File: src/rtl/instr_decode_stage.sv
// Registered instruction decode stage: one-hot control vector, register fields, sticky halt.
// Optional macro DEC_ILLEGAL_TRAP_EN: illegal encodings trap instead of decoding as NOP.
module instr_decode_stage #(
    parameter int IR_W = 8,
    parameter int RF_W = 2
) (
    input  logic            clk,
    input  logic            rst_n,
    input  logic            flush,
    input  logic            in_valid,
    output logic            in_ready,
    input  logic [IR_W-1:0] ir,
    output logic            out_valid,
    input  logic            out_ready,
    output logic [15:0]     op,
    output logic [RF_W-1:0] r1,
    output logic [RF_W-1:0] r2,
    output logic            illegal,
    output logic            halted
);

    localparam logic [RF_W-1:0] ONES = '1;

`ifdef DEC_ILLEGAL_TRAP_EN
    typedef enum logic [1:0] {
        RUN     = 2'd0,
        HALTED  = 2'd1,
        TRAPPED = 2'd2
    } state_t;
`else
    typedef enum logic [1:0] {
        RUN    = 2'd0,
        HALTED = 2'd1
    } state_t;
`endif

    state_t state_q, state_d;

    logic [3:0]      opc;
    logic [RF_W-1:0] f1;
    logic [RF_W-1:0] f2;
    logic [15:0]     dec_op;
    logic            dec_bad;
    logic [15:0]     nxt_op;
    logic            nxt_ill;
    logic            accept;

    assign opc = ir[IR_W-1 -: 4];
    assign f1  = ir[2*RF_W-1 -: RF_W];
    assign f2  = ir[RF_W-1:0];

    generate
        if (IR_W > 4 + 2*RF_W) begin : g_mid
            logic unused_mid;
            assign unused_mid = ^ir[IR_W-5:2*RF_W];
        end
    endgenerate

    always_comb begin
        dec_op  = '0;
        dec_bad = 1'b0;
        unique case (opc)
            4'b1100: begin
                if (f2 == ONES)      dec_op[2] = 1'b1;
                else if (f1 == ONES) dec_op[1] = 1'b1;
                else                 dec_op[0] = 1'b1;
            end
            4'b1001: dec_op[3] = 1'b1;
            4'b0110: dec_op[4] = 1'b1;
            4'b1011: dec_op[5] = 1'b1;
            4'b0101: dec_op[6] = 1'b1;
            4'b1010: begin
                if (f2 == '0)        dec_op[7] = 1'b1;
                else if (f2 == ONES) dec_op[8] = 1'b1;
                else                 dec_bad   = 1'b1;
            end
            4'b0011: begin
                if (f2 == RF_W'(0))      dec_op[9]  = 1'b1;
                else if (f2 == RF_W'(1)) dec_op[10] = 1'b1;
                else if (f2 == RF_W'(2)) dec_op[11] = 1'b1;
                else                     dec_bad    = 1'b1;
            end
            4'b0010: dec_op[12] = 1'b1;
            4'b0100: dec_op[13] = 1'b1;
            4'b0111: dec_op[14] = 1'b1;
            4'b1000: dec_op[15] = 1'b1;
            default: dec_bad = 1'b1;
        endcase
    end

`ifdef DEC_ILLEGAL_TRAP_EN
    assign nxt_op  = dec_op;
    assign nxt_ill = dec_bad;
`else
    // Undefined encodings are squashed to a harmless NOP
    assign nxt_op  = dec_bad ? 16'h4000 : dec_op;
    assign nxt_ill = 1'b0;
`endif

    assign in_ready = (state_q == RUN) && (!out_valid || out_ready) && !flush;
    assign accept   = in_valid && in_ready;
    assign halted   = (state_q != RUN);

    always_comb begin
        state_d = state_q;
        unique case (1'b1)
            flush:                  state_d = RUN;
            accept && nxt_op[15]:   state_d = HALTED;
`ifdef DEC_ILLEGAL_TRAP_EN
            accept && nxt_ill:      state_d = TRAPPED;
`endif
            default:                state_d = state_q;
        endcase
    end

    always_ff @(posedge clk or negedge rst_n) begin
        if (!rst_n) begin
            state_q <= RUN;
        end else begin
            state_q <= state_d;
        end
    end

    always_ff @(posedge clk or negedge rst_n) begin
        if (!rst_n) begin
            out_valid <= 1'b0;
            op        <= '0;
            r1        <= '0;
            r2        <= '0;
            illegal   <= 1'b0;
        end else if (flush) begin
            out_valid <= 1'b0;
            op        <= '0;
            r1        <= '0;
            r2        <= '0;
            illegal   <= 1'b0;
        end else if (accept) begin
            out_valid <= 1'b1;
            op        <= nxt_op;
            r1        <= f1;
            r2        <= f2;
            illegal   <= nxt_ill;
        end else if (out_ready) begin
            out_valid <= 1'b0;
            op        <= '0;
            r1        <= '0;
            r2        <= '0;
            illegal   <= 1'b0;
        end
    end

endmodule

File: config.mk
export PLATFORM = asap7
export DESIGN_NAME = instr_decode_stage
export DESIGN_NICKNAME = d
export VERILOG_FILES = /design/src/rtl/instr_decode_stage.sv
export SDC_FILE = /design/constraint.sdc
export NUM_CORES = 1
export LEC_CHECK = 0
export BUFFER_PORTS_ARGS = -buffer_cell BUFx2_ASAP7_75t_R
export CAP_MARGIN = 20
export CORE_MARGIN = 1.2
export CORE_UTILIZATION = 35
export CORNER = WC
export CTS_CLUSTER_DIAMETER = 8
export DETAILED_ROUTE_END_ITERATION = 16
export GPL_ROUTABILITY_DRIVEN = 0
export GPL_TIMING_DRIVEN = 0
export PLACE_DENSITY = 0.55
export RECOVER_POWER = 25
export SYNTH_ARGS = -nofsm -noshare
export SYNTH_HDL_FRONTEND = slang
export SYNTH_SLANG_ARGS = --single-unit
File: constraint.sdc
# times in ps, capacitances in fF
create_clock -name clk -period 360 [get_ports clk]
set_input_delay 90 -clock clk [delete_from_list [all_inputs] [get_ports clk]]
set_output_delay 90 -clock clk [all_outputs]
set_load 0.5 [all_outputs]
==> qor.yml, run 1 <==
clock_network:
  cts_num_sinks: 22
  htree_levels: 1
  worstSkewPairLatency_ps: 71
  clock_path_buffers: 2
  tritoncts: "done"
  path_clk_slew_ps: 58
  numCtsBuffers: 3
  cts_root_buffer: "BUFx2"
timing:
  setup_tns_ps: -61.6
  maxSlewViolCount: 0
  worstMarginPinSlew_ps: 155
  period_minus_slack_ps: 373
  setup_viol: 6
  finalCritPeriodShare_pct: 104
  fin_ws_ps: -13.2
  clock_skew_ps: 6.43
  rsz0062_at_grt: "yes"
  max_freq_ghz: 2.68
  hold_viol_final: 0
  slew_headroom_pct: 51.6
  whs_ps: 28.1
routing:
  vias_per_cell: 5.77
  via_count: 1403
  wl_m2_um: 149
  drt_iter0_markers: 27
  routed_wl_um: 385
  dr_wl_m3_um: 182
  firstDrtPassIters: 3
  top_layer: "M5"
  drc: 0
  ant_nets: 0
  wl_m4_um: 36
  wl_per_cell_um: 1.58
floorplan:
  rows: 25
  fp.dieW_um: 9.48
  initial_core_util_pct: 37.0
  fp.coreArea_um2: 47.4
  ios: 37
  dieArea_um2: 89.8
  die_h_um: 9.48
yosys:
  postSynthCellCount: 130
  ys_ff_latch: 22
  syn_area_per_cell_um2: 0.135
  ys_seq_area_share_pct: 47.6
  synth_async_sr_flop_share_pct: 100
  synth_cell_types: 24
  yosys_warnings: 1
  synthesis.area_um2: 17.5
  ys.flop_type: "DFFASRHQNx1"
worst_setup_path:
  rrSetupSlack_ps: -11
  slowest_delay_ps: 110
  path_max_fanout: 6
  critical_path_required_ps: 270
  setup.worst_path.start: "out_valid"
  crit_type: "flip-flop to primary output"
  worstReg2RegStart: "state_q[0]"
  worstRegToRegCells: 7
  crit_path_end_kind: "primary output"
  critPathLaunchType: "flip-flop"
  critPathArrivalTime_ps: 283
  slowest_stage: "DFFASRHQNx1"
  endpoint: "in_ready"
  crit_chain: "OA211x2 -> BUFx3"
  r2r_end: "op[13]"
layout:
  final_common_cell: "BUFx2"
  area_growth_pct: 34.2
  nets: 207
  diodes: 0
  layout_common_cells: "BUFx2, INVx1, DFFASRHQNx1, TIEHIx1, AO32x1"
  layout-drive-gt1-share_pct: 40.4
grt:
  grt_pass1_wl_um: 628
  grt_pass1_vias: 1351
  grt_overflow_total: 0
  grt_use_total_pct: 5.54
  grt_max_degree: 23
pwr:
  powerDensity_nw_per_um2: 3740
  ir_drop_v: 0.00118
  p_leak_nw: 257
flow_run:
  maxCapViolCount: 0
min_path:
  hold_path.class: "primary input to async pin"
placed_design:
  place.port_buffers: 29
  dp_hpwl_um: 292
outcome:
  violations: "negative setup slack"
  status: "complete, but fails checks"
kinds of logic after synthesis:
family	share of synthesized area, %
xor gates and xnor gates	0.915
AOI/OAI and AO/OA	16.1
DFF	47.6
other	0.499
buffers and inverters	19.2
and+or+nand+nor	15.6
layout make-up:
cell class	instances	area (um2)
Tie cell	23	1.01
Sequential cell	22	8.34
Multi-Input combinational cell	52	6.11
Tap cell	50	1.46
Clock buffer	4	0.394
Buffer	24	2.04
Inverter	29	1.27
Timing Repair Buffer	39	2.90
Fill cell	291	23.9
cells in the mapped netlist, types with 2 or more instances:
cell type     n  area, um2
AND2x2        2      0.175
AND3x1        5      0.437
AND5x1        2      0.233
AO21x1        2      0.175
AO32x1       15       1.75
BUFx2        18       1.31
BUFx3         4      0.350
BUFx6f        3      0.437
DFFASRHQNx1  22       8.34
INVx1        29       1.27
NAND2x1       4      0.350
NOR2x1        2      0.175
NOR3x1        3      0.481
OA211x2       2      0.233
OAI21x1       2      0.233
OAI22x1       3      0.437
OR3x1         5      0.437
worst max-delay path: cells and delay by family, from the launching register on:
family          cells  cell delay [ps]
buf+inv             1               34
flops               1              110
compound gates      1               67
state kept, by name (all words and copies together) (netlist names):
name / count
out_valid: 1
op: 16
r1: 2
r2: 2
state_q: 1
worst min path at each step:
stage | start | to | slack, ps | depth (start not counted)
after global routing | flush | state_q[0] | 27 | 2
after global placement | op[15] | op[15] | 83 | 1
after detailed placement | op[9] | op[9] | 83 | 1
final | rst_n | op[2] | 28 | 1
after floorplan | rst_n | op[0] | 62 | 0
after CTS | flush | state_q[0] | 30 | 2
power breakdown:
part	total, mW	internal, mW	leakage [nW]	switching, mW
combinational	0.0222	0.00999	210	0.0120
sequential	0.0345	0.0340	40.9	0.000494
clock	0.0311	0.0140	6.13	0.0171
stage by stage:
| stage | setup slack, ps | std cells | total power, mW | area [um2] | util (%) |
|---|---|---|---|---|---|
| global placement | -22.5 | 230 | 0.0551 | 22.0 | 46.5 |
| global route | -26.8 | 243 | 0.0921 | 23.5 | 49.6 |
| CTS | -14.9 | 242 | 0.0885 | 23.4 | 49.4 |
| detailed placement | -25.8 | 230 | 0.0552 | 22.0 | 46.5 |
| floorplan | 16.2 | 151 | 0.0494 | 18.4 | - |
| finish | -13.2 | 243 | 0.0879 | 23.5 | 49.6 |
layer usage:
layer / up-vias / GRT usage (%)
M4: 20 / 2.11
M7: - / 0
M3: 82 / 11.3
M2: 779 / 11.5
M5: 0 / 2.01
M1: 522 / -
M6: 0 / 0
what timing repair did:
item | 4_1_cts | 5_1_grt
gates resized for setup | 5 | 2
endpoints found under the setup margin | 10 | 19
hold buffers | 0 | 0
pin swaps | 4 | 0
gates cloned | 1 | 0
setup buffers | 8 | 1
(Power assumes the default switching activity.)
==> run 2: changes to the inputs <==
--- a/config.mk
+++ b/config.mk
@@ -8,13 +8,13 @@
 export BUFFER_PORTS_ARGS = -buffer_cell BUFx2_ASAP7_75t_R
 export CAP_MARGIN = 20
 export CORE_MARGIN = 1.2
-export CORE_UTILIZATION = 35
+export CORE_UTILIZATION = 53
 export CORNER = WC
 export CTS_CLUSTER_DIAMETER = 8
 export DETAILED_ROUTE_END_ITERATION = 16
 export GPL_ROUTABILITY_DRIVEN = 0
 export GPL_TIMING_DRIVEN = 0
-export PLACE_DENSITY = 0.55
+export PLACE_DENSITY = 0.78
 export RECOVER_POWER = 25
 export SYNTH_ARGS = -nofsm -noshare
 export SYNTH_HDL_FRONTEND = slang
==> run 2 against run 1 <==
Clock power shrank 26%. Non-clock buffer count shrank 5. Utilization grew 24 points. Clock skew shrank 0.47 ps. Sequential cell count is the same. Sequential power is essentially flat. The flow now finishes without violations. Combinational power is essentially flat. Critical path type unchanged. Sequential share of layout area grew 1.4 points. Highest routed layer unchanged.
==> qor.yml, run 2 (same netlist as run 1, synthesis figures left out) <==
layout:
  area_growth_pct: 29.1  # was 34.2%
  multi_input_comb_area_um2: 5.99  # was 6.11 um2
  nets: 202  # was 207
  fillCellCount: 164  # was 291
  final_cell_area_um2: 22.6  # was 23.5 um2
  reg_top3: "op: 16 flops, r1: 2 flops, r2: 2 flops"  # unchanged
  layout-drive-gt1-share_pct: 39.0  # was 40.4%
  diodes: 0  # unchanged
  largest-register: "op"  # unchanged
  layout_common_cells: "BUFx2, INVx1, DFFASRHQNx1, TIEHIx1, AO32x1"  # unchanged
  regArea_um2: 8.34  # unchanged
  final_common_cell: "BUFx2"  # unchanged
  largest_reg_flops: 16  # unchanged
  stdcell_count: 227  # was 243
timing:
  fin_ws_ps: 1.08  # was -13.2 ps
  setup_viol: 0  # was 6
  finalCritPeriodShare_pct: 99.7  # was 104%
  maxSlewViolCount: 0  # unchanged
  worstMarginPinSlew_ps: 146  # was 155 ps
  max_freq_ghz: 2.79  # was 2.68 GHz
  setup_tns_ps: 0  # was -61.6 ps
  rsz0062_at_grt: "yes"  # unchanged
  hold_viol_final: 0  # unchanged
  period_minus_slack_ps: 359  # was 373 ps
  clock_skew_ps: 5.95  # was 6.43 ps
  slew_headroom_pct: 54.5  # was 51.6%
pwr:
  p_sw_share_pct: 35.8  # was 33.7%
  power_frac_seq_pct: 43.4  # was 39.3%
  ir_drop_v: 0.00310  # was 0.00118 V
  power_mw: 0.0794  # was 0.0879 mW
  powerDensity_nw_per_um2: 3510  # was 3740 nW/um2
  intPower_mw: 0.0507  # was 0.0580 mW
  p_comb_share_pct: 27.8  # was 25.3%
  p_leak_nw: 247  # was 257 nW
  switchingPower_mw: 0.0284  # was 0.0296 mW
  pwr-share-clk_pct: 28.8  # was 35.4%
flow_run:
  maxCapViolCount: 0  # unchanged
placed_design:
  pre_cts_slack_ps: -24.0  # was -25.8 ps
  placed_area_um2: 21.7  # was 22.0 um2
  dp_cells: 220  # was 230
  dp_hpwl_um: 277  # was 292 um
  place.port_buffers: 29  # unchanged
routing:
  vias_per_cell: 5.87  # was 5.77
  drt_iter0_markers: 17  # was 27
  routed_wl_um: 359  # was 385 um
  ant_nets: 0  # unchanged
  wl_per_cell_um: 1.58  # about the same
  via_count: 1332  # was 1,403
  drc: 0  # unchanged
  wl_m4_um: 37  # was 36 um
  dr_wl_m3_um: 180  # was 182 um
  firstDrtPassIters: 2  # was 3
  wl_m2_um: 118  # was 149 um
grt:
  grt_use_total_pct: 6.93  # was 5.54%
  grt_pass1_wl_um: 600  # was 628 um
  grtUsagem2_pct: 13.8  # was 11.5%
  grt_use_m4_pct: 2.14  # was 2.11%
  gr-usage-m3_pct: 14.6  # was 11.3%
  grt_overflow_total: 0  # unchanged
  grt_pass1_vias: 1356  # was 1,351
  grt_max_degree: 23  # unchanged
  top_usage_layer: "M3"  # was M2
worst_setup_path:
  rrSetupSlack_ps: 7  # was -11 ps
  crit_path_end_kind: "primary output"  # unchanged
  crit_type: "flip-flop to primary output"  # unchanged
  path_max_fanout: 2  # was 6
  worstReg2RegStart: "state_q[0]"  # unchanged
  critical_path_required_ps: 270  # about the same
  worstRegToRegCells: 6  # was 7
  critPathArrivalTime_ps: 269  # was 283 ps
  critPathLaunchType: "flip-flop"  # unchanged
  r2r_end: "op[0]"  # was op[13]
outcome:
  status: "completed"  # was complete, but fails checks
floorplan:
  die_h_um: 8.15  # was 9.48 um
  initial_core_util_pct: 57.2  # was 37.0%
  ios: 37  # unchanged
  dieArea_um2: 66.4  # was 89.8 um2
  rows: 20  # was 25
  fp.coreArea_um2: 30.6  # was 47.4 um2
  fp.dieW_um: 8.15  # was 9.48 um
clock_network:
  tritoncts: "done"  # unchanged
  path_clk_slew_ps: 54  # was 58 ps
  cts_root_buffer: "BUFx2"  # unchanged
  cts_num_sinks: 22  # unchanged
  ctsHoldBuffers: 0  # unchanged
  htree_levels: 1  # unchanged
  clock_path_buffers: 2  # unchanged
  worstSkewPairLatency_ps: 69  # was 71 ps
  numCtsBuffers: 3  # unchanged
min_path:
  hold_path.class: "primary input to async pin"  # unchanged
## run 2: cell types whose count changed in the layout (fill, tap and decap cells not counted)
cell     change
AND5x2       -1
BUFx3        +3
AND5x1       +1
INVx2        +1
INVx1        -1
NAND2x2      +1
BUFx8        -1
NAND2x1      -1
BUFx2        -8
## run 2: layer usage
metal,vias to the layer above,share of wire [%]
M2,695,33
M7,-,0
M3,104,50
M5,0,6.4
M1,511,-
M4,22,10
M6,0,0
## run 2: how the worst max path moves through the flow
stage                from  endpoint  slack [ps]  cells past startpoint
2_1_floorplan   out_valid     op[0]          16                      5
3_3_place_gp     in_valid     op[5]         -18                      6
3_5_place_dp     in_valid     r1[0]         -24                      6
4_1_cts         out_valid     op[0]         0.2                      6
5_1_grt        state_q[0]  in_ready         -10                      2
6_report       state_q[0]  in_ready           1                      2
## run 2: power by group through the flow
stage	Clock, mW	Sequential (mW)	Combinational (mW)
2_1_floorplan	0	0.0358	0.0136
3_5_place_dp	0	0.0358	0.0193
3_3_place_gp	0	0.0358	0.0190
4_1_cts	0.0230	0.0345	0.0210
5_1_grt	0.0244	0.0346	0.0235
6_report	0.0229	0.0345	0.0220
## run 2: cell type report
| cell class | count | share of cell area, % |
|---|---|---|
| Timing Repair Buffer | 38 | 12.6 |
| Sequential cell | 22 | 36.9 |
| Tap cell | 40 | 5.15 |
| Tie cell | 23 | 4.45 |
| Clock buffer | 3 | 0.966 |
| Buffer | 20 | 7.80 |
| Inverter | 29 | 5.67 |
| Multi-Input combinational cell | 52 | 26.5 |
## run 2: critical path, stage by stage (launching register included)
cell and delay [ps]:
DFFASRHQNx1 103, OA211x2 66, BUFx3 30
## run 2: per-stage QoR
| step | hold WS (ps) | utilization (%) |
|---|---|---|
| floorplan | 61.8 | - |
| global placement | 82.6 | 71.0 |
| detailed placement | 83.8 | 71.0 |
| CTS | 32.9 | 73.5 |
| global route | 30.3 | 73.9 |
| finish | 32.2 | 73.9 |
## run 2: repair_timing
action,CTS,global route
resized for setup,3,7
setup buffers,5,3
gates cloned,1,0
pin swaps,3,10
setup endpoints to repair,10,15
==> run 3: changes to the inputs <==
--- a/config.mk
+++ b/config.mk
@@ -16,6 +16,7 @@
 export GPL_TIMING_DRIVEN = 0
 export PLACE_DENSITY = 0.78
 export RECOVER_POWER = 25
+export SETUP_SLACK_MARGIN = 2.0
 export SYNTH_ARGS = -nofsm -noshare
 export SYNTH_HDL_FRONTEND = slang
 export SYNTH_SLANG_ARGS = --single-unit
==> run 3 against run 2 <==
Routed wire length rose by 2.8%. Critical endpoint unchanged. Clock power fell by 2%. Sequential share of layout area fell by 0.95 points. Non-clock buffer count rose by 3. Sequential cell count did not move. Global-route usage rose by 0.086 points. Largest power group unchanged. Worst setup slack improved by 3.1 ps. Via count rose by 4.1%. Combinational power rose by 4%.
==> qor.yml, run 3 (same netlist as run 1, synthesis figures left out) <==
clock_network:
  worstSkewPairLatency_ps: 69  # about the same
  tritoncts: "done"  # unchanged
  htree_levels: 1  # unchanged
  clock_path_buffers: 2  # unchanged
  ctsHoldBuffers: 0  # unchanged
  path_clk_slew_ps: 53  # was 54 ps
  numCtsBuffers: 3  # unchanged
  cts_num_sinks: 22  # unchanged
  cts_root_buffer: "BUFx2"  # unchanged
layout:
  largest-register: "op"  # unchanged
  diodes: 0  # unchanged
  layout_common_cells: "BUFx2, INVx1, DFFASRHQNx1, TIEHIx1, AO32x1"  # unchanged
  final_common_cell: "BUFx2"  # unchanged
  nets: 205  # was 202
  area_growth_pct: 32.5  # was 29.1%
  fillCellCount: 166  # was 164
  layout-drive-gt1-share_pct: 40.5  # was 39.0%
  multi_input_comb_area_um2: 6.30  # was 5.99 um2
  final_cell_area_um2: 23.2  # was 22.6 um2
  largest_reg_flops: 16  # unchanged
  regArea_um2: 8.34  # unchanged
  reg_top3: "op: 16 flops, r1: 2 flops, r2: 2 flops"  # unchanged
  utilization_pct: 75.9  # was 73.9%
min_path:
  hold_path.class: "primary input to async pin"  # unchanged
routing:
  vias_per_cell: 6.03  # was 5.87
  routed_wl_um: 369  # was 359 um
  drt_iter0_markers: 9  # was 17
  via_count: 1386  # was 1,332
  wl_per_cell_um: 1.60  # was 1.58 um
  ant_nets: 0  # unchanged
  drc: 0  # unchanged
  firstDrtPassIters: 3  # was 2
floorplan:
  ios: 37  # unchanged
  initial_core_util_pct: 57.2  # unchanged
  dieArea_um2: 66.4  # unchanged
  rows: 20  # unchanged
  fp.coreArea_um2: 30.6  # unchanged
  fp.dieW_um: 8.15  # unchanged
  die_h_um: 8.15  # unchanged
worst_setup_path:
  path_max_fanout: 2  # unchanged
  crit_type: "flip-flop to primary output"  # unchanged
  critPathArrivalTime_ps: 266  # was 269 ps
  critical_path_required_ps: 270  # about the same
  crit_path_end_kind: "primary output"  # unchanged
  critPathLaunchType: "flip-flop"  # unchanged
pwr:
  p_comb_share_pct: 28.5  # was 27.8%
  p_sw_share_pct: 35.8  # about the same
  powerDensity_nw_per_um2: 3430  # was 3510 nW/um2
  power_frac_seq_pct: 43.2  # was 43.4%
  pwr-share-clk_pct: 28.2  # was 28.8%
  intPower_mw: 0.0510  # was 0.0507 mW
  ir_drop_v: 0.00296  # was 0.00310 V
  power_mw: 0.0797  # was 0.0794 mW
  p_leak_nw: 259  # was 247 nW
  switchingPower_mw: 0.0285  # was 0.0284 mW
grt:
  grt_pass1_wl_um: 605  # was 600 um
  grt_overflow_total: 0  # unchanged
  top_usage_layer: "M3"  # unchanged
  grt_max_degree: 23  # unchanged
  grt_use_total_pct: 7.02  # was 6.93%
  grt_pass1_vias: 1357  # was 1,356
  grt_use_m4_pct: 2.14  # unchanged
  gr-usage-m3_pct: 15.0  # was 14.6%
  grtUsagem2_pct: 13.8  # unchanged
placed_design:
  placed_area_um2: 21.7  # unchanged
  place.port_buffers: 29  # unchanged
  dp_hpwl_um: 277  # unchanged
timing:
  finalCritPeriodShare_pct: 98.8  # was 99.7%
  slew_headroom_pct: 53.1  # was 54.5%
  clock_skew_ps: 5.88  # was 5.95 ps
  period_minus_slack_ps: 356  # was 359 ps
  maxSlewViolCount: 0  # unchanged
  rsz0062_at_grt: "yes"  # unchanged
  hold_viol_final: 0  # unchanged
  setup_tns_ps: 0  # unchanged
  max_freq_ghz: 2.81  # was 2.79 GHz
  worstMarginPinSlew_ps: 150  # was 146 ps
  setup_viol: 0  # unchanged
outcome:
  status: "completed"  # unchanged
flow_run:
  maxCapViolCount: 0  # unchanged
run 3: changes by cell type in the layout (fill, tap and decap cells not counted), sizes merged:
cell	previous run	this run
BUF	61	64
run 3: final timing paths:
check                                start          to  slack (ps)  cells after the start
worst max-delay path            state_q[0]    in_ready           4                      2
worst min-delay path                 rst_n       op[6]          32                      1
worst max register to register  state_q[0]       op[8]          12                      5
worst min register to register       op[9]       op[9]          83                      1
max in group asynchronous            rst_n       r2[1]         287                      1
min in group clk                     flush  state_q[0]          37                      2
run 3: routing by layer:
layer  up-vias  wire, um
M1         516         -
M2         733       118
M3         115       187
M4          22        39
M5           0        23
M6           0         0
M7           -         0
run 3: repair_timing:
action,CTS,global route
pin swaps,3,4
setup buffers,5,2
gates resized for setup,5,7
cloned,1,0
hold endpoints to repair,0,0
setup endpoints to repair,10,13
run 3: cell type report:
cell class | count | share of cell area, %
well taps | 40 | 5.02
inverters | 29 | 5.46
plain buffers | 24 | 9.04
clock buffers | 3 | 0.942
repair buffers | 37 | 12.2
tie cells | 23 | 4.33
multi-input cells | 52 | 27.1
flip-flops and latches | 22 | 35.9
run 3: power groups by stage:
| stage | sequential [mW] | combinational (mW) | clock, mW |
|---|---|---|---|
| after CTS | 0.0345 | 0.0212 | 0.0230 |
| after floorplan | 0.0358 | 0.0136 | 0 |
| after global placement | 0.0358 | 0.0190 | 0 |
| after detailed placement | 0.0358 | 0.0193 | 0 |
| after global routing | 0.0346 | 0.0241 | 0.0244 |
| final | 0.0345 | 0.0228 | 0.0225 |
run 3: per-stage QoR:
stage | cells | hold WS, ps | setup slack (ps)
after global routing | 230 | 31.7 | -4.79
after floorplan | 151 | 61.8 | 16.2
after CTS | 228 | 32.6 | 1.21
after detailed placement | 220 | 83.8 | -24.0
after global placement | 220 | 82.6 | -18.2
final | 230 | 32.4 | 4.18
run 3: worst max-delay path, stage by stage, from the launching register on:
cell and delay [ps]:
DFFASRHQNx1 102, OA211x2 65, BUFx3 30
